The PDK used here is ASAP7 with modified .lib files: the timing, capacitance and power values were changed, while the .lef, .gds and wire RC files are unchanged. All results below are for the modified .lib, and differ from what the original PDK gives.

File: src/rtl/risc16_pkg.sv
// Shared RiSC-16 definitions: opcodes, the fetch FSM state type, the fetch
// buffer entry layout and HALT decode.
package risc16_pkg;

    localparam logic [2:0] OP_ADD  = 3'b000;
    localparam logic [2:0] OP_ADDI = 3'b001;
    localparam logic [2:0] OP_NAND = 3'b010;
    localparam logic [2:0] OP_LUI  = 3'b011;
    localparam logic [2:0] OP_SW   = 3'b100;
    localparam logic [2:0] OP_LW   = 3'b101;
    localparam logic [2:0] OP_BEQ  = 3'b110;
    localparam logic [2:0] OP_JALR = 3'b111;

    typedef enum logic [1:0] {
        IDLE   = 2'd0,
        FETCH  = 2'd1,
        HALTED = 2'd2
    } fetch_state_e;

    // One buffered fetch: the instruction word and the PC it came from.
    typedef struct packed {
        logic [15:0] pc;
        logic [15:0] instr;
    } fetch_entry_t;

    // HALT is encoded as JALR with a non-zero immediate field.
    function automatic logic is_halt(input logic [15:0] instr);
        return (instr[15:13] == OP_JALR) && (instr[6:0] != 7'd0);
    endfunction

endpackage

File: src/rtl/fetch_buffer.sv
// Synchronous FIFO of fetched {pc, instr} entries.
// Ports: push/push_entry write at the tail, pop advances the head, flush
// empties the buffer (wins over push/pop), count is the occupancy, valid is
// high when non-empty, head is the oldest entry (read straight from storage).
module fetch_buffer
    import risc16_pkg::*;
#(
    parameter  int unsigned DEPTH = 2,
    localparam int unsigned CW    = $clog2(DEPTH) + 1
) (
    input  logic          clk,
    input  logic          rst_n,
    input  logic          push,
    input  fetch_entry_t  push_entry,
    input  logic          pop,
    input  logic          flush,
    output logic [CW-1:0] count,
    output logic          valid,
    output fetch_entry_t  head
);

    localparam int unsigned AW = $clog2(DEPTH);

    fetch_entry_t   mem [DEPTH];
    logic [AW-1:0]  wr_ptr;
    logic [AW-1:0]  rd_ptr;
    logic [CW-1:0]  count_next;

    // Occupancy after this cycle's push/pop; simultaneous push+pop holds it.
    always_comb begin
        count_next = count;
        case ({push, pop})
            2'b10:   count_next = count + CW'(1);
            2'b01:   count_next = count - CW'(1);
            default: count_next = count;
        endcase
    end

    // Storage, pointers and occupancy; pointers wrap naturally (DEPTH is 2^n).
    always_ff @(posedge clk or negedge rst_n) begin
        if (!rst_n) begin
            for (int i = 0; i < int'(DEPTH); i++) begin
                mem[i] <= '0;
            end
            wr_ptr <= '0;
            rd_ptr <= '0;
            count  <= '0;
            valid  <= 1'b0;
        end else if (flush) begin
            wr_ptr <= '0;
            rd_ptr <= '0;
            count  <= '0;
            valid  <= 1'b0;
        end else begin
            if (push) begin
                mem[wr_ptr] <= push_entry;
                wr_ptr      <= wr_ptr + AW'(1);
            end
            if (pop) begin
                rd_ptr <= rd_ptr + AW'(1);
            end
            count <= count_next;
            valid <= (count_next != '0);
        end
    end

    assign head = mem[rd_ptr];

endmodule

File: src/rtl/fetch_sequencer.sv
// RiSC-16 instruction fetch controller. Owns the PC, drives the
// combinational instruction memory, buffers fetched words and hands them to
// decode over valid/ready. Redirects flush the buffer; a fetched HALT stops
// fetching until a redirect arrives.
// Ports: start (leave IDLE), imem_addr/imem_data (memory), redirect_valid/
// redirect_pc (PC change), out_valid/out_ready/out_instr/out_pc (decode
// handshake), halted/busy (FSM status).
module fetch_sequencer
    import risc16_pkg::*;
#(
    parameter logic [15:0] RESET_PC = 16'h0000,
    parameter int unsigned DEPTH    = 2
) (
    input  logic        clk,
    input  logic        rst_n,
    input  logic        start,
    output logic [15:0] imem_addr,
    input  logic [15:0] imem_data,
    input  logic        redirect_valid,
    input  logic [15:0] redirect_pc,
    output logic        out_valid,
    input  logic        out_ready,
    output logic [15:0] out_instr,
    output logic [15:0] out_pc,
    output logic        halted,
    output logic        busy
);

    localparam int unsigned CW = $clog2(DEPTH) + 1;

    fetch_state_e  state_q;
    fetch_state_e  state_d;
    logic [15:0]   pc_q;
    logic [15:0]   pc_d;
    logic [CW-1:0] buf_count;
    logic          buf_valid;
    fetch_entry_t  buf_head;
    fetch_entry_t  push_entry;
    logic          redirect_act;
    logic          do_push;
    logic          do_pop;

    // Redirect beats push and pop; IDLE ignores redirects.
    assign redirect_act = redirect_valid && (state_q != IDLE);
    assign do_pop       = buf_valid && out_ready && !redirect_valid;
    assign do_push      = (state_q == FETCH) && !redirect_valid &&
                          ((buf_count < CW'(DEPTH)) || do_pop);
    assign push_entry   = '{pc: pc_q, instr: imem_data};

    fetch_buffer #(.DEPTH(DEPTH)) u_buf (
        .clk        (clk),
        .rst_n      (rst_n),
        .push       (do_push),
        .push_entry (push_entry),
        .pop        (do_pop),
        .flush      (redirect_act),
        .count      (buf_count),
        .valid      (buf_valid),
        .head       (buf_head)
    );

    // Next state and next PC.
    always_comb begin
        state_d = state_q;
        pc_d    = pc_q;
        case (state_q)
            IDLE: begin
                if (start) begin
                    state_d = FETCH;
                end
            end
            FETCH: begin
                if (redirect_valid) begin
                    pc_d = redirect_pc;
                end else if (do_push) begin
                    pc_d = pc_q + 16'd1;
                    if (is_halt(imem_data)) begin
                        state_d = HALTED;
                    end
                end
            end
            HALTED: begin
                // The HALT was on a wrong path if anyone redirects us.
                if (redirect_valid) begin
                    state_d = FETCH;
                    pc_d    = redirect_pc;
                end
            end
            default: state_d = IDLE;
        endcase
    end

    // State, PC and registered status flags.
    always_ff @(posedge clk or negedge rst_n) begin
        if (!rst_n) begin
            state_q <= IDLE;
            pc_q    <= RESET_PC;
            busy    <= 1'b0;
            halted  <= 1'b0;
        end else begin
            state_q <= state_d;
            pc_q    <= pc_d;
            busy    <= (state_d == FETCH);
            halted  <= (state_d == HALTED);
        end
    end

    assign imem_addr = pc_q;
    assign out_valid = buf_valid;
    assign out_instr = buf_head.instr;
    assign out_pc    = buf_head.pc;

endmodule

File: config.mk
export PLATFORM = asap7
export DESIGN_NAME = fetch_sequencer
export DESIGN_NICKNAME = d
export VERILOG_FILES = /design/src/rtl/risc16_pkg.sv /design/src/rtl/fetch_buffer.sv /design/src/rtl/fetch_sequencer.sv
export SDC_FILE = /design/constraint.sdc
export NUM_CORES = 1
export LEC_CHECK = 0
export BUFFER_PORTS_ARGS = -buffer_cell BUFx2_ASAP7_75t_R
export CAP_MARGIN = 10
export CORE_UTILIZATION = 45
export CORNER = WC
export CTS_CLUSTER_DIAMETER = 25
export DETAILED_ROUTE_END_ITERATION = 8
export PLACE_DENSITY = 0.76
export SYNTH_ARGS = -nofsm -noshare
export SYNTH_HDL_FRONTEND = slang
export SYNTH_HIERARCHICAL = 1
export SYNTH_MINIMUM_KEEP_SIZE = 0
export SYNTH_SLANG_ARGS = --single-unit
export WC_NLDM_LIB_FILES = /design/modified/asap7sc7p5t_AO_RVT_SS_nldm_211120.lib /design/modified/asap7sc7p5t_INVBUF_RVT_SS_nldm_220122.lib /design/modified/asap7sc7p5t_OA_RVT_SS_nldm_211120.lib /design/modified/asap7sc7p5t_SIMPLE_RVT_SS_nldm_211120.lib /design/modified/asap7sc7p5t_SEQ_RVT_SS_nldm_220123.lib
File: constraint.sdc
# times in ps, capacitances in fF
create_clock -name clk -period 640 [get_ports clk]
set_clock_uncertainty 20 [all_clocks]
set_input_delay 0 -clock clk [delete_from_list [all_inputs] [get_ports clk]]
set_output_delay 0 -clock clk [all_outputs]
set_load 0.5 [all_outputs]
File: asap7_excerpts/config.mk
# From asap7/config.mk (excerpt)
# A value set with ?= is a default, which the design's own settings replace.
export DONT_USE_CELLS          = *x1p*_ASAP7* *xp*_ASAP7*
export DONT_USE_CELLS          += SDF* ICG*
export MIN_ROUTING_LAYER       ?= M2
export MIN_CLK_ROUTING_LAYER   ?= M4
export MAX_ROUTING_LAYER       ?= M7
File: asap7_excerpts/tech.lef
# From asap7/lef/asap7_tech_1x_201209.lef (excerpt)
LAYER M1
  TYPE ROUTING ;
  DIRECTION VERTICAL ;
  PITCH 0.036 ;
  WIDTH 0.018 ;
END M1
LAYER M2
  TYPE ROUTING ;
  DIRECTION HORIZONTAL ;
  WIDTH 0.018 ;
  PITCH 0.045 0.036 ;
END M2
LAYER M3
  TYPE ROUTING ;
  DIRECTION VERTICAL ;
  PITCH 0.036 ;
  WIDTH 0.018 ;
END M3
LAYER M4
  TYPE ROUTING ;
  DIRECTION HORIZONTAL ;
  PITCH 0.048 ;
  WIDTH 0.024 ;
END M4
LAYER M5
  TYPE ROUTING ;
  DIRECTION VERTICAL ;
  PITCH 0.048 ;
  WIDTH 0.024 ;
END M5
LAYER M6
  TYPE ROUTING ;
  DIRECTION HORIZONTAL ;
  PITCH 0.064 ;
  WIDTH 0.032 ;
END M6
LAYER M7
  TYPE ROUTING ;
  DIRECTION VERTICAL ;
  PITCH 0.064 ;
  WIDTH 0.032 ;
  TYPE ROUTING ;
  DIRECTION VERTICAL ;
END M7
# From asap7/lef/asap7sc7p5t_28_R_1x_220121a.lef (excerpt)
SITE asap7sc7p5t
  CLASS CORE ;
  SIZE 0.054 BY 0.270 ;
END asap7sc7p5t
File: asap7_excerpts/setRC.tcl
# From asap7/setRC.tcl (excerpt)
# Resistance in kohm and capacitance in fF, per um of wire. Final timing uses extracted values instead.
set_layer_rc -layer M2 -resistance 4.62311E-02 -capacitance 1.84542E-01
set_layer_rc -layer M3 -resistance 3.63251E-02 -capacitance 1.53955E-01
set_layer_rc -layer M4 -resistance 2.03083E-02 -capacitance 1.89434E-01
set_layer_rc -layer M5 -resistance 1.93005E-02 -capacitance 1.71593E-01
set_layer_rc -layer M6 -resistance 1.18619E-02 -capacitance 1.76146E-01
set_layer_rc -layer M7 -resistance 1.25311E-02 -capacitance 1.47030E-01
set_wire_rc -signal -resistance 3.23151E-02 -capacitance 1.73323E-01
set_wire_rc -clock -resistance 5.13971E-02 -capacitance 1.44549E-01
File: asap7_excerpts/modified/cells.lib
/* Modified .lib (not the original ASAP7 values) */
/* An excerpt, not the whole library; the values are the modified ones that the flow read. Cells:
   for some kinds of gate, the type with the most total area after synthesis of the first run. Some
   cells of the worst setup path after layout of the first run are included. Delay tables are given
   for some arcs of that path, cut to the rows and columns near its slews and loads. Where several
   tables fit an arc's edges, the slowest sets its delay; tables that set no delay on this path are
   left out. The other tables are samples, cut to their first index points. Units and nominal
   conditions, the same in each file, are given once. Everything else is left out. */
/* /design/modified/asap7sc7p5t_AO_RVT_SS_nldm_211120.lib (modified) */
library (asap7sc7p5t_AO_RVT_SS_nldm_211120) {
  delay_model : table_lookup;
  capacitive_load_unit (1,ff);
  leakage_power_unit : "1pW";
  time_unit : "1ps";
  voltage_unit : "1V";
  nom_voltage : 0.63;
  lu_table_template (delay_template_7x7_x1) {
    variable_1 : input_net_transition;
    variable_2 : total_output_net_capacitance;
  }
  power_lut_template (power_template_7x7_x1) {
    variable_1 : input_transition_time;
    variable_2 : total_output_net_capacitance;
  }
  cell (AO21x1_ASAP7_75t_R) {
    area : 0.08748;
    leakage_power () {
      value : 845.652;
    }
    pin (Y) {
      direction : output;
      function : "(A1 * A2) + (B)";
      max_capacitance : 46.08;
      internal_power () {
        related_pin : "B";
        when : "(!A1 * !A2)";
        rise_power (power_template_7x7_x1) {
          index_1 ("5, 10");
          index_2 ("0.72, 1.44, 2.88");
          values ( \
            "0.0536688, 0.0554294, 0.0567749", \
            "0.0521142, 0.0539429, 0.0554156" \
          );
        }
      }
    }
    pin (A1) {
      direction : input;
      capacitance : 0.41675;
    }
    pin (A2) {
      direction : input;
      capacitance : 0.427884;
    }
    pin (B) {
      direction : input;
      capacitance : 0.428604;
    }
  }
  cell (AO22x1_ASAP7_75t_R) {
    area : 0.13122;
    pin (Y) {
      direction : output;
      function : "(A1 * A2) + (B1 * B2)";
      max_capacitance : 46.08;
      timing () {
        related_pin : "B2";
        timing_sense : positive_unate;
        timing_type : combinational;
        when : "(!A1 * A2 * B1)";
        cell_rise (delay_template_7x7_x1) {
          index_1 ("20, 40, 80");
          index_2 ("5.76, 11.52, 23.04");
          values ( \
            "93.7005, 144, 244.185", \
            "102.317, 152.652, 252.853", \
            "115.904, 166.245, 266.438" \
          );
        }
      }
    }
    pin (A1) {
      direction : input;
      capacitance : 0.281406;
    }
    pin (A2) {
      direction : input;
      capacitance : 0.30835;
    }
    pin (B1) {
      direction : input;
      capacitance : 0.299546;
    }
    pin (B2) {
      direction : input;
      capacitance : 0.320259;
    }
  }
}
/* /design/modified/asap7sc7p5t_INVBUF_RVT_SS_nldm_220122.lib (modified) */
library (asap7sc7p5t_INVBUF_RVT_SS_nldm_211120) {
  lu_table_template (delay_template_7x7_x1) {
    variable_1 : input_net_transition;
    variable_2 : total_output_net_capacitance;
  }
  cell (BUFx2_ASAP7_75t_R) {
    area : 0.0729;
    pin (Y) {
      direction : output;
      function : "A";
      max_capacitance : 92.16;
      timing () {
        related_pin : "A";
        timing_sense : positive_unate;
        timing_type : combinational;
        cell_rise (delay_template_7x7_x1) {
          index_1 ("20, 40, 80");
          index_2 ("1.44, 2.88");
          values ( \
            "36.1754, 42.5562", \
            "44.4094, 50.815", \
            "56.7411, 63.3272" \
          );
        }
      }
    }
    pin (A) {
      direction : input;
      capacitance : 0.460915;
    }
  }
  cell (BUFx3_ASAP7_75t_R) {
    area : 0.08748;
    leakage_power () {
      value : 2121.64;
    }
    pin (Y) {
      direction : output;
      function : "A";
      max_capacitance : 92.16;
    }
    pin (A) {
      direction : input;
      capacitance : 0.534813;
    }
  }
  cell (INVx1_ASAP7_75t_R) {
    area : 0.04374;
    leakage_power () {
      value : 565.726;
    }
    pin (Y) {
      direction : output;
      function : "!A";
      max_capacitance : 46.08;
    }
    pin (A) {
      direction : input;
      capacitance : 0.463013;
    }
  }
  cell (INVx2_ASAP7_75t_R) {
    area : 0.05832;
    pin (Y) {
      direction : output;
      function : "!A";
      max_capacitance : 92.16;
      timing () {
        related_pin : "A";
        timing_sense : negative_unate;
        timing_type : combinational;
        cell_rise (delay_template_7x7_x1) {
          index_1 ("40, 80");
          index_2 ("1.44, 2.88, 5.76");
          values ( \
            "21.7783, 29.6889, 41.2275", \
            "28.7705, 39.7299, 55.9776" \
          );
        }
      }
    }
    pin (A) {
      direction : input;
      capacitance : 0.887488;
    }
  }
}
/* /design/modified/asap7sc7p5t_OA_RVT_SS_nldm_211120.lib (modified) */
library (asap7sc7p5t_OA_RVT_SS_nldm_211120) {
  lu_table_template (delay_template_7x7_x1) {
    variable_1 : input_net_transition;
    variable_2 : total_output_net_capacitance;
  }
  power_lut_template (power_template_7x7_x1) {
    variable_1 : input_transition_time;
    variable_2 : total_output_net_capacitance;
  }
  cell (OA21x2_ASAP7_75t_R) {
    area : 0.10206;
    leakage_power () {
      value : 2021.5;
    }
    pin (Y) {
      direction : output;
      function : "(A1 * B) + (A2 * B)";
      max_capacitance : 92.16;
      timing () {
        related_pin : "A1";
        timing_sense : positive_unate;
        timing_type : combinational;
        cell_rise (delay_template_7x7_x1) {
          index_1 ("5, 10");
          index_2 ("1.44, 2.88, 5.76");
          values ( \
            "24.7618, 29.5196, 37.8238", \
            "26.0173, 30.7817, 39.0886" \
          );
        }
      }
      internal_power () {
        related_pin : "B";
        when : "(!A1 * A2)";
        rise_power (power_template_7x7_x1) {
          index_1 ("5, 10");
          index_2 ("1.44, 2.88, 5.76");
          values ( \
            "0.128018, 0.133642, 0.138882", \
            "0.126227, 0.131653, 0.136982" \
          );
        }
      }
    }
    pin (A1) {
      direction : input;
      capacitance : 0.513005;
    }
    pin (A2) {
      direction : input;
      capacitance : 0.542924;
    }
    pin (B) {
      direction : input;
      capacitance : 0.531608;
    }
  }
}
/* /design/modified/asap7sc7p5t_SIMPLE_RVT_SS_nldm_211120.lib (modified) */
library (asap7sc7p5t_SIMPLE_RVT_SS_nldm_211120) {
  lu_table_template (delay_template_7x7_x1) {
    variable_1 : input_net_transition;
    variable_2 : total_output_net_capacitance;
  }
  cell (AND2x2_ASAP7_75t_R) {
    area : 0.08748;
    pin (Y) {
      direction : output;
      function : "(A * B)";
      max_capacitance : 92.16;
      timing () {
        related_pin : "B";
        timing_sense : positive_unate;
        timing_type : combinational;
        cell_rise (delay_template_7x7_x1) {
          index_1 ("40, 80, 160");
          index_2 ("1.44, 2.88");
          values ( \
            "49.7262, 56.8933", \
            "61.4281, 68.8068", \
            "77.516, 85.1929" \
          );
        }
      }
    }
    pin (A) {
      direction : input;
      capacitance : 0.416171;
    }
    pin (B) {
      direction : input;
      capacitance : 0.456061;
    }
  }
  cell (AND3x1_ASAP7_75t_R) {
    area : 0.08748;
    pin (Y) {
      direction : output;
      function : "(A * B * C)";
      max_capacitance : 46.08;
      timing () {
        related_pin : "C";
        timing_sense : positive_unate;
        timing_type : combinational;
        cell_rise (delay_template_7x7_x1) {
          index_1 ("160, 320");
          index_2 ("0.72, 1.44");
          values ( \
            "71.9698, 80.0235", \
            "88.9184, 97.6508" \
          );
        }
      }
    }
    pin (A) {
      direction : input;
      capacitance : 0.510261;
    }
    pin (B) {
      direction : input;
      capacitance : 0.475354;
    }
    pin (C) {
      direction : input;
      capacitance : 0.474619;
    }
  }
  cell (AND4x1_ASAP7_75t_R) {
    area : 0.10206;
    leakage_power () {
      value : 830.04;
    }
    pin (Y) {
      direction : output;
      function : "(A * B * C * D)";
      max_capacitance : 46.08;
    }
    pin (A) {
      direction : input;
      capacitance : 0.514347;
    }
    pin (B) {
      direction : input;
      capacitance : 0.475175;
    }
    pin (C) {
      direction : input;
      capacitance : 0.471797;
    }
    pin (D) {
      direction : input;
      capacitance : 0.489627;
    }
  }
  cell (NAND2x1_ASAP7_75t_R) {
    area : 0.08748;
    leakage_power () {
      value : 979.104;
    }
    pin (Y) {
      direction : output;
      function : "(!A) + (!B)";
      max_capacitance : 46.08;
      timing () {
        related_pin : "A";
        timing_sense : negative_unate;
        timing_type : combinational;
        cell_rise (delay_template_7x7_x1) {
          index_1 ("5, 10");
          index_2 ("0.72, 1.44");
          values ( \
            "14.7943, 19.4853", \
            "16.4193, 21.1507" \
          );
        }
      }
    }
    pin (A) {
      direction : input;
      capacitance : 0.610433;
    }
    pin (B) {
      direction : input;
      capacitance : 0.610133;
    }
  }
  cell (NOR2x1_ASAP7_75t_R) {
    area : 0.08748;
    leakage_power () {
      value : 825.043;
    }
    pin (Y) {
      direction : output;
      function : "(!A * !B)";
      max_capacitance : 46.08;
      timing () {
        related_pin : "A";
        timing_sense : negative_unate;
        timing_type : combinational;
        cell_rise (delay_template_7x7_x1) {
          index_1 ("5, 10, 20");
          index_2 ("0.72, 1.44, 2.88");
          values ( \
            "16.3153, 21.7559, 32.5184", \
            "18.2249, 23.7058, 34.5125", \
            "21.5306, 27.0525, 37.925" \
          );
        }
      }
    }
    pin (A) {
      direction : input;
      capacitance : 0.930803;
    }
    pin (B) {
      direction : input;
      capacitance : 0.946097;
    }
  }
  cell (OR3x1_ASAP7_75t_R) {
    area : 0.08748;
    pin (Y) {
      direction : output;
      function : "(A) + (B) + (C)";
      max_capacitance : 46.08;
      timing () {
        related_pin : "C";
        timing_sense : positive_unate;
        timing_type : combinational;
        cell_rise (delay_template_7x7_x1) {
          index_1 ("5, 10, 20, 40");
          index_2 ("0.72, 1.44");
          values ( \
            "17.5257, 21.8069", \
            "19.1992, 23.4594", \
            "22.2237, 26.4783", \
            "27.5137, 31.7939" \
          );
        }
      }
    }
    pin (A) {
      direction : input;
      capacitance : 0.494261;
    }
    pin (B) {
      direction : input;
      capacitance : 0.459813;
    }
    pin (C) {
      direction : input;
      capacitance : 0.460282;
    }
  }
  cell (OR4x1_ASAP7_75t_R) {
    area : 0.10206;
    leakage_power () {
      value : 568.123;
    }
    pin (Y) {
      direction : output;
      function : "(A) + (B) + (C) + (D)";
      max_capacitance : 46.08;
    }
    pin (A) {
      direction : input;
      capacitance : 0.498589;
    }
    pin (B) {
      direction : input;
      capacitance : 0.458892;
    }
    pin (C) {
      direction : input;
      capacitance : 0.455268;
    }
    pin (D) {
      direction : input;
      capacitance : 0.472451;
    }
  }
  cell (TIEHIx1_ASAP7_75t_R) {
    area : 0.04374;
    leakage_power () {
      value : 0.891531;
    }
    pin (H) {
      direction : output;
      function : "1";
    }
  }
  cell (XNOR2x1_ASAP7_75t_R) {
    area : 0.17496;
    leakage_power () {
      value : 3788.94;
    }
    pin (Y) {
      direction : output;
      function : "(A * B) + (!A * !B)";
      max_capacitance : 46.08;
      timing () {
        related_pin : "A";
        timing_sense : positive_unate;
        timing_type : combinational;
        when : "B";
        cell_rise (delay_template_7x7_x1) {
          index_1 ("5, 10");
          index_2 ("0.72, 1.44, 2.88");
          values ( \
            "35.9193, 40.2473, 47.3412", \
            "37.7452, 41.9727, 49.3263" \
          );
        }
      }
    }
    pin (A) {
      direction : input;
      capacitance : 1.29558;
    }
    pin (B) {
      direction : input;
      capacitance : 1.30379;
    }
  }
}
/* /design/modified/asap7sc7p5t_SEQ_RVT_SS_nldm_220123.lib (modified) */
library (asap7sc7p5t_SEQ_RVT_SS_nldm_220123) {
  lu_table_template (delay_template_7x7) {
    variable_1 : input_net_transition;
    variable_2 : total_output_net_capacitance;
  }
  power_lut_template (passive_power_template_7x1) {
    variable_1 : input_transition_time;
  }
  cell (DFFASRHQNx1_ASAP7_75t_R) {
    area : 0.37908;
    leakage_power () {
      value : 4084.48;
    }
    pin (QN) {
      direction : output;
      function : "IQN";
      max_capacitance : 46.08;
      timing () {
        related_pin : "CLK";
        timing_sense : non_unate;
        timing_type : rising_edge;
        cell_fall (delay_template_7x7) {
          index_1 ("40, 80");
          index_2 ("2.88, 5.76");
          values ( \
            "126.818, 149.197", \
            "138.866, 161.268" \
          );
        }
      }
    }
    pin (CLK) {
      direction : input;
      capacitance : 0.377564;
      internal_power () {
        when : "(!D * !RESETN * !SETN * !QN)";
        rise_power (passive_power_template_7x1) {
          index_1 ("5, 10, 20");
          values ( \
            "0.163446, 0.162236, 0.160319" \
          );
        }
      }
    }
    pin (D) {
      direction : input;
      capacitance : 0.459196;
    }
    pin (RESETN) {
      direction : input;
      capacitance : 0.612502;
    }
    pin (SETN) {
      direction : input;
      capacitance : 0.892977;
    }
    ff (IQN,IQNN) {
      clear : "!SETN";
      clocked_on : "CLK";
      next_state : "!D";
      preset : "!RESETN";
    }
  }
}
Results with the modified .lib:
Word level (Yosys, flattened, before mapping)

Index checks and enable logic that the tools add are counted.

Input bits: 37
Logic and storage cells: 74
Output and inout port bits: 51
Register bits after elaboration: 89

Equal/unequal tests: 9
Bitwise logic cells: 3
Magnitude comparators: 4
Reductions and logical operators: 18
Multiplexer cells: 23
Add/sub/neg operators: 5

Operators with widths:

| operator                | count |
|---|---|
| $mux W32                | 4 |
| $bwmux W64              | 1 |
| $mux W16                | 3 |
| $demux W32 S1           | 1 |
| $pmux W16 S2            | 1 |
| $add A16 B1 Y16 const B | 1 |
| $mux W2                 | 6 |
| $reduce_bool A2 Y1      | 5 |
| $logic_and A1 B1 Y1     | 7 |
| $reduce_bool A7 Y1      | 1 |
| $eq A2 B1 Y1 const B    | 3 |
| $eq A2 B2 Y1 const B    | 3 |
| $pmux W2 S3             | 1 |
| $mux W1                 | 5 |
| $ge A2 B2 Y1 const B    | 2 |
| $not A1 Y2              | 2 |
| $pmux W2 S2             | 1 |
| $eq A3 B3 Y1 const B    | 1 |
| $ne A3 B2 Y1 const B    | 1 |
| $reduce_and A3 Y1       | 1 |
| $add A1 B1 Y1 const B   | 2 |
| $add A2 B1 Y2 const B   | 1 |
| $logic_not A2 Y1        | 1 |
| $lt A2 B1 Y1 const B    | 1 |
| other kinds (7)         | 7 |

Depth between registers and ports, before layout

Gate-level depths: netlist of the first run.

Word-level depth: 8
Depth in mapped cells: 10
Mapped depth without buffers: 7

Modules after synthesis

The synthesis of the first run kept the hierarchy.

Modules (own cells, without submodules):

| module          | cells each | instances | sequential area each (sq um) | area an instance (sq um) |
|---|---|---|---|---|
| fetch_buffer    | 416        | 1         | 26.157                       | 56.337 |
| fetch_sequencer | 151        | 1         | 6.823                        | 19.523 |

Worst setup path before layout of the first run

No wires, ideal clock.

Kind: flip-flop to flip-flop
Start: register u_buf.valid
End: register u_buf/mem[56] in the netlist's numbering
Setup time: 36.5 ps
Clock period less this slack: 519.9 ps
Arrival: 463.4 ps
Setup slack: 120.1 ps
Data required time: 583.5 ps
Cell stages (with the launch flop): 11
Buffers on the path: 4
Cell sequence: DFFASRHQNx1 INVx1 NAND2x1 NOR2x1 OA211x2 BUFx3 BUFx6f BUFx4f AND4x1 AO21x1 BUFx3

Word-level cells in the longest chain between the ends: 5

RTL lines:

| element                          | line                  | source |
|---|---|---|
| start, declared                  | fetch_buffer.sv:18    | `output logic valid,` |
| start signal, assigned           | fetch_buffer.sv:63    | `valid <= (count_next != '0);` |
| $logic_and A1 B1 Y1 (2 in a row) | fetch_sequencer.sv:45 | `assign do_pop = buf_valid && out_ready && !redirect_valid;` |
| net do_pop                       | fetch_sequencer.sv:41 | `logic do_pop;` |
| $logic_or A1 B1 Y1               | fetch_sequencer.sv:47 | `((buf_count < CW'(DEPTH)) \|\| do_pop);` |
| $logic_and A1 B1 Y1              | fetch_sequencer.sv:46 | `assign do_push = (state_q == FETCH) && !redirect_valid &&` |
| net do_push                      | fetch_sequencer.sv:40 | `logic do_push;` |
| $reduce_and A2 Y1 (no line)      | --                    |  |
| end signal, assigned by index    | fetch_buffer.sv:56    | `mem[wr_ptr] <= push_entry;` |
| end, declared                    | fetch_buffer.sv:24    | `fetch_entry_t mem [DEPTH];` |

The timed path passes the listed nets, and every way through them passes these cells.
A chain may end at the register's enable or synchronous reset.

Use of the excerpt's cells after synthesis of the first run

Instances and area:

| cell             | count | total area (sq um) |
|---|---|---|
| DFFASRHQNx1      | 87    | 32.980 |
| OA21x2           | 76    | 7.757 |
| AO21x1           | 52    | 4.549 |
| OR4x1            | 40    | 4.082 |
| INVx1            | 87    | 3.805 |
| AND4x1           | 35    | 3.572 |
| BUFx3            | 40    | 3.499 |
| NAND2x1          | 36    | 3.149 |
| BUFx2            | 27    | 1.968 |
| OR3x1            | 10    | 0.875 |
| AND2x2           | 6     | 0.525 |
| AND3x1           | 5     | 0.437 |
| XNOR2x1          | 2     | 0.350 |
| AO22x1           | 2     | 0.262 |
| INVx2            | 3     | 0.175 |
| NOR2x1           | 2     | 0.175 |
| TIEHIx1          | 2     | 0.087 |
| other types (17) | 55    | 7.611 |
| total            | 567   | 75.860 |

Worst setup path after layout of the first run, arc by arc

With extracted wires. A load is pins plus wire; the timer also models wire resistance, so a delay can differ from the table's value at that load.

Kind: flip-flop to flip-flop
Launch clock arrival: 116.9 ps

Arcs:

| cell        | arc       | edge in and out | wire delay to the input (ps) | slew at the input (ps) | fanout | output load (fF) | cell delay (ps) |
|---|---|---|---|---|---|---|---|
| DFFASRHQNx1 | CLK -> QN | rise -> fall    | 0.0                          | 47.4                   | 5      | 3.02             | 130.0 |
| INVx2       | A -> Y    | fall -> rise    | 0.3                          | 67.3                   | 5      | 3.12             | 37.7 |
| AND2x2      | B -> Y    | rise -> rise    | 0.3                          | 45.9                   | 3      | 1.63             | 52.4 |
| AO22x1      | B2 -> Y   | rise -> rise    | 0.0                          | 26.4                   | 16     | 14.37            | 170.0 |
| AND3x1      | C -> Y    | rise -> rise    | 2.1                          | 300.5                  | 1      | 0.68             | 86.3 |
| BUFx2       | A -> Y    | rise -> rise    | 0.1                          | 32.0                   | 1      | 1.06             | 39.4 |
| OR3x1       | C -> Y    | rise -> rise    | 0.2                          | 17.4                   | 1      | 1.15             | 23.9 |

Arrival: 659.6 ps
Data required time: 708.7 ps
Setup slack: 49.1 ps

Results with the modified .lib:
==> results.toml, run 1 <==
[run_status]
outcome = "finished, final reports clean"

[floorplanning]
core_area_sq_um = 164
dieArea_sq_um = 224
num_rows = 47
die_y_um = 15.0
initial_core_util_pct = 46.3
die_width_um = 15.0
ios = 88

[cts]
cts.sinks = 87
clk_latency_ps = 118
clk_pin_slew_ps = 47
cts_root_buffer = "BUFx4"
cts_buffer_depth = 2
cts_tree = "built"
cts_max_level = 3
cts_buffers = 9

[layout]
num_antenna_cells = 0
final_cell_mix = "BUFx2 (217), INVx1 (87), DFFASRHQNx1 (87), TIEHIx1 (87), OA21x2 (76)"
fin_nets = 848
mostFrequentLayoutCell = "BUFx2"
final-seq-area_sq_um = 33.0
n_fill_cell = 816
multi_input_area_sq_um = 31.1
drive_gt1_share_pct = 41.9
syn_to_final_growth_pct = 24.1

[drt]
routed_wl_mm = 1.77
wl_m3_um = 912
drtPass1Iterations = 4
vias = 6090
drc = 0
m4_length_um = 189
drt_iter0_markers = 213
via_per_inst = 6.69
postRouteAntennaNets = 0
wl_m2_um = 606
top_layer_used = "M5"
drt-wirelength-per-cell_um = 1.94

[timing]
fin_crit_ps = 591
setup_slack_ps = 49.1
maxSlewViolCount = 0
setup_viol = 0
hold_viol_final = 0
rsz0062_at_grt = "no"
max-slew-margin-rel_pct = 6.07
post-route-period-util_pct = 92.3
fmax_ghz = 1.69
tns_ps = 0
worstMarginPinSlew_ps = 301

[setup_path]
cp_cell_sequence = "INVx2, AND2x2, AO22x1, AND3x1, BUFx2, OR3x1"
crit_slowest_cell = "AO22x1"
cp-end-kind = "register"
cp-start-kind = "register"
cpPeakStageDelay_ps = 170
worstPathMaxFanout = 16
arrival_ps = 660
critPathRequiredTime_ps = 709
path_class = "reg2reg"

[synth]
netlist_instances = 567
synth_area_sq_um = 75.9
ys_ff_latch = 87
post_synth.cell_area_avg_sq_um = 0.134
synth_area_leaders = "DFFASRHQNx1 (43%), OA21x2 (10%), AO21x1 (6.0%)"
seq_area_frac_synth_pct = 43.5
yosysWarnings = 33
synth_top_area_cell = "DFFASRHQNx1"
ys_types = 34
yosys.area.top_type_share_pct = 43.5

[global_routing]
track_usage_pct = 9.57
grt_max_degree = 55
grt_pass1_vias = 5663
grt-ovfl-total = 0
grt_pass1_wl_mm = 2.81

[placed_design]
dpl.hpwl_mm = 1.12
portBuffers = 87
place.gp.congestion = 0.561
place_ws_ps = 72.8

[power]
ir_drop_uv = 1750
p_leak_nw = 707
p_per_area_nw_per_um2 = 6250

[run]
max_cap_viol_count = 0

[worst_hold_path]
hp-class = "in2reg"
## sequential cells by signal, summed over array words and instances (netlist names)
register and count:
busy 1, halted 1, imem_addr 16, u_buf/count 2, u_buf/mem 64, u_buf/rd_ptr 1, u_buf/valid 1, u_buf/wr_ptr 1
## layout make-up
class | instances | area share [%]
Multi-Input combinational cell | 307 | 33.0
Clock inverter | 3 | 0.619
Timing Repair Buffer | 228 | 18.0
Sequential cell | 87 | 35.0
Clock buffer | 13 | 2.03
Tie cell | 87 | 4.04
Inverter | 91 | 4.32
Tap cell | 94 | 2.91
## report_power, final
group	switching, mW	internal (mW)
combinational	0.145	0.155
clock	0.0434	0.0456
sequential	0.0357	0.163
total	0.224	0.364
## routing by layer
layer / vias to the layer above / GRT usage [%]
M7: - / 0
M6: 0 / 0
M5: 0 / 2.71
M4: 59 / 2.69
M3: 443 / 20.0
M2: 3305 / 21.2
M1: 2283 / -
## metrics by stage
stage          hold WS (ps)  area, sq um  util, %  cells  total power [mW]
3_5_place_dp           24.7         82.0     50.0    762             0.482
5_1_grt                1.47         94.2     57.5    910             0.614
3_3_place_gp           22.1         82.0     50.0    762             0.476
4_1_cts                1.26         94.1     57.4    909             0.588
2_1_floorplan         -50.8         79.6        -    652             0.453
6_report               8.22         94.2     57.5    910             0.589
## synth_stat cells, drive strengths merged
cell        n
OAI21       8
AO22        2
NAND2      36
AO21       52
OR2         4
NAND3       2
BUF        80
DFFASRHQN  87
AND2        6
AO32        2
AND4       35
OR3        10
OA22        1
OA211       1
INV        91
XNOR2       4
TIEHI       2
OA21       76
AOI22       9
OAI22       4
NOR2        2
OR4        43
AOI21       4
AND3        6
## worst max-delay path, delay by kind of cell, from the launching register on
kind / cells / cell delay [ps]
AND/OR/NAND/NOR: 3 / 163
buffers and inverters: 2 / 77
flip-flops: 1 / 130
AO/OA/AOI/OAI: 1 / 170
## path summary, 6_finish.rpt
| kind | startpoint | to | slack (ps) | cells after the start |
|---|---|---|---|---|
| max in group asynchronous | rst_n | u_buf/mem[24] | 517 | 6 |
| setup / recovery | busy | imem_addr[0] | 49 | 6 |
| hold reg to reg | u_buf/mem[33] | u_buf/mem[33] | 77 | 1 |
| setup reg to reg | busy | imem_addr[0] | 49 | 6 |
| hold / removal | redirect_pc[1] | imem_addr[1] | 8 | 5 |
| min in group asynchronous | rst_n | u_buf/mem[53] | 9 | 5 |
## kinds of logic (layout without fill, tap and decap cells)
family,count (synthesis),in the layout,synth area share [%]
other,2,87,0.115
XOR/XNOR,4,4,0.884
AND/OR/NAND/NOR,144,144,18.5
AO/OA/AOI/OAI,159,159,21.6
buffers and inverters,171,335,15.4
flip-flops,87,87,43.5
## repair_timing
action | 4_1_cts | 5_1_grt
hold buffers | 131 | 1
hold endpoints to repair | 113 | 1
setup buffers | 0 | 0
Note: power is estimated with default switching activity, not from simulation.
==> run 2: changes to the inputs <==
--- a/config.mk
+++ b/config.mk
@@ -7,11 +7,12 @@
 export LEC_CHECK = 0
 export BUFFER_PORTS_ARGS = -buffer_cell BUFx2_ASAP7_75t_R
 export CAP_MARGIN = 10
-export CORE_UTILIZATION = 45
+export CORE_UTILIZATION = 55
 export CORNER = WC
 export CTS_CLUSTER_DIAMETER = 25
 export DETAILED_ROUTE_END_ITERATION = 8
-export PLACE_DENSITY = 0.76
+export GPL_TIMING_DRIVEN = 0
+export PLACE_DENSITY = 0.88
 export SYNTH_ARGS = -nofsm -noshare
 export SYNTH_HDL_FRONTEND = slang
 export SYNTH_HIERARCHICAL = 1
Results with the modified .lib:
==> run 2 against run 1 <==
  * Sequential share of layout area decreased by 1.5 points
  * Clock power decreased by 11%
  * Non-clock buffer count increased by 44
  * Global-route usage increased by 3.1 points
  * Design area increased by 4.6%
  * Maximum frequency increased by 0.86%
  * Sequential power about the same
  * Cell count increased by 3.7%
  * Critical path type unchanged
  * Worst hold slack got worse by 6.0 ps
  * Highest routed layer unchanged
  * Critical endpoint is now u_buf/mem[50]
==> results.toml, run 2 (synthesis gave the netlist of run 1 again) <==
[global_routing]
track_usage_pct = 12.7
grt_pass1_vias = 6177
grt-ovfl-total = 0
grt_pass1_wl_mm = 3.08
grt_max_degree = 35

[timing]
post-route-period-util_pct = 91.5
hold_viol_final = 0
fin_crit_ps = 586
worstMarginPinSlew_ps = 244
tns_ps = 0
setup_viol = 0
rsz0062_at_grt = "no"
fmax_ghz = 1.71
setup_slack_ps = 54.1
maxSlewViolCount = 0
holdWs_ps = 2.25
max-slew-margin-rel_pct = 23.7

[drt]
drt-wirelength-per-cell_um = 2.06
vias = 6521
drc = 0
drt_iter0_markers = 179
routed_wl_mm = 1.95
postRouteAntennaNets = 0
drtPass1Iterations = 4
via_per_inst = 6.91

[setup_path]
rrSetupSlack_ps = 54
cp-start-kind = "register"
critPathRequiredTime_ps = 705
r2r-start = "u_buf/valid"
r2r_end = "u_buf/mem[50]"
worstPathMaxFanout = 10
path_class = "reg2reg"
reg2reg_depth = 10
cp-startpoint = "u_buf/valid"
arrival_ps = 651
cp-end-kind = "register"

[placed_design]
place_ws_ps = 74.8
placed_cell_area_sq_um = 89.1
place.gp.congestion = 0.570
dpl.hpwl_mm = 1.28
portBuffers = 87

[layout]
fin_nets = 892
largest_register = "u_buf/mem"
drive_gt1_share_pct = 44.8
syn_to_final_growth_pct = 29.8
largest_register_ffs = 64
final_cell_area_sq_um = 98.4
mostFrequentLayoutCell = "BUFx2"
num_antenna_cells = 0
final_cell_mix = "BUFx2 (216), INVx1 (87), DFFASRHQNx1 (87), TIEHIx1 (87), OA21x2 (76)"
fin_util_pct = 72.4

[power]
p_per_area_nw_per_um2 = 6500
ir_drop_uv = 2520
p_leak_nw = 785

[cts]
clk_pin_slew_ps = 44
clk_latency_ps = 115
cts_tree = "built"
cts_max_level = 3
cts_root_buffer = "BUFx4"
cts_buffers = 9
cts_buffer_depth = 2
cts.sinks = 87

[floorplanning]
num_rows = 43
die_y_um = 13.7
initial_core_util_pct = 55.8
dieArea_sq_um = 189
core_area_sq_um = 136
ios = 88
die_width_um = 13.7

[run]
max_cap_viol_count = 0

[run_status]
outcome = "finished, final reports clean"

[worst_hold_path]
hp-class = "in2async"
[run 2: changes by cell type in the layout (fill, tap and decap cells not counted), moves of 2 or more]
cell and delta:
BUFx3 +33, BUFx6f +4, BUFx4f +3, BUFx16f +2
INVx6 -2
[run 2: metal layers]
metal / global-route usage [%] / vias up / share of wire, % / wire (um)
M1: - / 2369 / - / -
M2: 27.7 / 3438 / 31 / 598
M3: 27.0 / 637 / 52 / 1020
M4: 3.18 / 77 / 13 / 261
M5: 3.89 / 0 / 3.4 / 66
M6: 0 / 0 / 0 / 0
M7: 0 / - / 0 / 0
[run 2: how the worst max path moves through the flow]
stage | to | slack, ps | cells after the start
finish | u_buf/mem[50] | 54 | 10
global route | u_buf/mem[54] | 45 | 10
CTS | u_buf/mem[50] | 64 | 10
detailed placement | u_buf/mem[50] | 75 | 10
global placement | u_buf/mem[57] | 83 | 10
floorplan | u_buf/mem[56] | 120 | 10
[run 2: power breakdown]
group	internal [mW]	leakage [nW]	total, mW	switching (mW)
Sequential	0.163	219	0.197	0.0338
Combinational	0.199	541	0.363	0.164
Clock	0.0406	25.1	0.0790	0.0384
Total	0.403	785	0.640	0.236
[run 2: cell type report]
cell class / instances / area [sq um]
tap: 86 / 2.51
tie: 87 / 3.81
buffer: 80 / 7.63
inverter: 91 / 4.07
clock buffer: 13 / 1.76
multi-input combinational: 307 / 31.1
sequential: 87 / 33.0
timing repair buffer: 192 / 14.5
clock inverter: 1 / 0.0729
fill: 644 / 37.6
[run 2: worst max-delay path, stage by stage, from the launching register on]
cell	delay, ps
DFFASRHQNx1	101
INVx1	29
NAND2x1	23
NOR2x1	63
OA211x2	50
BUFx3	39
BUFx6f	45
BUFx4f	50
AND4x1	64
AO21x1	38
BUFx3	32
[run 2: what timing repair did]
item / in CTS / in global routing
setup buffers: 0 / 0
gates resized for setup: 0 / 0
hold endpoints to repair: 140 / 0
hold buffers: 103 / 0
[run 2: metrics by stage]
stage | total power [mW] | cells
final | 0.640 | 944
after global routing | 0.664 | 944
after CTS | 0.634 | 944
after detailed placement | 0.544 | 827
after global placement | 0.535 | 825
after floorplan | 0.453 | 652
==> run 3: changes to the inputs <==
--- a/config.mk
+++ b/config.mk
@@ -7,12 +7,13 @@
 export LEC_CHECK = 0
 export BUFFER_PORTS_ARGS = -buffer_cell BUFx2_ASAP7_75t_R
 export CAP_MARGIN = 10
-export CORE_UTILIZATION = 55
+export CORE_MARGIN = 2
+export CORE_UTILIZATION = 58
 export CORNER = WC
 export CTS_CLUSTER_DIAMETER = 25
 export DETAILED_ROUTE_END_ITERATION = 8
 export GPL_TIMING_DRIVEN = 0
-export PLACE_DENSITY = 0.88
+export PLACE_DENSITY = 0.91
 export SYNTH_ARGS = -nofsm -noshare
 export SYNTH_HDL_FRONTEND = slang
 export SYNTH_HIERARCHICAL = 1
Results with the modified .lib:
==> run 3 against run 2 <==
  * First-iteration DRC count fell by 9.5%
  * Maximum frequency up 0.48%
  * Sequential share of layout area is essentially flat
  * Combinational power up 1%
  * Die area rose by 26%
  * Routed wire length up 4.3%
  * Design area hardly changed
  * Worst setup slack gained 2.8 ps
  * Sequential cell count unchanged
  * Largest power group unchanged
  * Highest routed layer is now M7
==> results.toml, run 3 (synthesis gave the netlist of run 1 again) <==
[cts]
clk_pin_slew_ps = 44
cts.sinks = 87
clk_latency_ps = 114
cts_root_buffer = "BUFx4"
post_cts_resized = 0
cts_buffer_depth = 2
cts_max_level = 3
cts_tree = "built"
cts_buffers = 9

[timing]
tns_ps = 0
fin_crit_ps = 583
rsz0062_at_grt = "no"
worstMarginPinSlew_ps = 190
maxSlewViolCount = 0
holdWs_ps = 7.32
post-route-period-util_pct = 91.1
max-slew-margin-rel_pct = 40.6
hold_viol_final = 0
setup_viol = 0
fmax_ghz = 1.72

[setup_path]
cpMostUsedCell = "BUFx3"
cp-end-kind = "register"
cp-start-kind = "register"
worstPathMaxFanout = 10
crit_slowest_cell = "DFFASRHQNx1"
arrival_ps = 645
path_class = "reg2reg"
cpPeakStageDelay_ps = 101
critPathRequiredTime_ps = 702
cp_cell_sequence = "INVx1, NAND2x1, NOR2x1, OA211x2, BUFx3, BUFx6f, BUFx4f, AND4x1, AO21x1, BUFx3"

[drt]
postRouteAntennaNets = 0
drt-wirelength-per-cell_um = 2.15
wl_m3_mm = 1.04
routed_wl_mm = 2.03
drc = 0
via_per_inst = 7.01
wl_m2_um = 599
drtPass1Iterations = 6
drt_iter0_markers = 162
vias = 6615
m4_length_um = 291

[placed_design]
placed_cell_area_sq_um = 89.1
place.gp.congestion = 0.591
portBuffers = 87
dpl.hpwl_mm = 1.38

[floorplanning]
initial_core_util_pct = 60.4
num_rows = 41
dieArea_sq_um = 238
ios = 88
die_width_um = 15.4
core_area_sq_um = 126
die_y_um = 15.4

[layout]
final_cell_area_sq_um = 98.5
mostFrequentLayoutCell = "BUFx2"
n_fill_cell = 551
final_cell_mix = "BUFx2 (221), INVx1 (87), DFFASRHQNx1 (87), TIEHIx1 (87), OA21x2 (76)"
largest_register_ffs = 64
drive_gt1_share_pct = 45.0
num_antenna_cells = 0
syn_to_final_growth_pct = 29.8
largest_register = "u_buf/mem"
fin_nets = 896

[global_routing]
grt_max_degree = 25
track_usage_pct = 10.2
grt_pass1_wl_mm = 3.18
grt-ovfl-total = 0
grt_pass1_vias = 6226

[worst_hold_path]
hp-class = "in2reg"

[power]
ir_drop_uv = 2130
p_per_area_nw_per_um2 = 6460
p_leak_nw = 785

[run_status]
outcome = "finished, final reports clean"

[run]
max_cap_viol_count = 0
[run 3: cell count changes in the layout (fill, tap and decap cells not counted)]
cell | before | now
BUFx16f | 2 | 0
BUFx8 | 1 | 2
BUFx10 | 2 | 1
BUFx2 | 216 | 221
INVx3 | 1 | 0
BUFx12f | 4 | 6
[run 3: through the flow]
stage                     worst slack [ps]  total power, mW  cells  utilization, %
after global routing                  42.7            0.661    944            78.4
after detailed placement              77.1            0.546    824            71.0
after global placement                89.5            0.538    821            70.3
final                                 56.9            0.636    944            78.4
after floorplan                        120            0.453    652               -
after CTS                             67.9            0.630    941            78.3
[run 3: path summary, 6_finish.rpt]
check                      slack, ps  depth (start not counted)     startpoint             to
setup reg to reg                  57                         10    u_buf/valid  u_buf/mem[51]
max in group asynchronous        398                          7          rst_n  imem_addr[12]
hold / removal                     7                          5  imem_data[13]  u_buf/mem[13]
hold reg to reg                   76                          1  u_buf/mem[33]  u_buf/mem[33]
setup / recovery                  57                         10    u_buf/valid  u_buf/mem[51]
min in group asynchronous         13                          5          rst_n  u_buf/mem[19]
[run 3: timing repair]
action / CTS / global route
hold buffers: 103 / 3
endpoints found under the hold margin: 140 / 3
setup buffers: 0 / 0
endpoints found under the setup margin: 0 / 0
[run 3: layer usage]
metal | vias up | GRT usage [%] | part of all wire [%]
M7 | - | 0.142 | 0.15
M6 | 2 | 0 | 0
M5 | 2 | 3.58 | 4.6
M3 | 718 | 21.5 | 51
M1 | 2376 | - | -
M2 | 3419 | 21.2 | 29
M4 | 98 | 3.14 | 14
[run 3: layout make-up]
type                            instances  area, sq um  share of cell area [%]
Clock buffer                           14         1.62                    1.64
Inverter                               91         4.07                    4.13
Buffer                                 80         7.63                    7.74
Multi-Input combinational cell        307         31.1                    31.6
Sequential cell                        87         33.0                    33.5
Timing Repair Buffer                  196         14.9                    15.1
Tie cell                               87         3.81                    3.86
Tap cell                               82         2.39                    2.43
[run 3: worst max-delay path, delay by kind of cell (launching register included)]
| kind | cells | cell delay (ps) |
|---|---|---|
| AOI/OAI and AO/OA | 2 | 86 |
| and+or+nand+nor | 3 | 148 |
| DFF | 1 | 101 |
| buffers and inverters | 5 | 192 |
[run 3: power breakdown]
group	total, mW	switching [mW]	internal [mW]
Clock	0.0717	0.0363	0.0353
Sequential	0.197	0.0337	0.163
Combinational	0.367	0.167	0.199
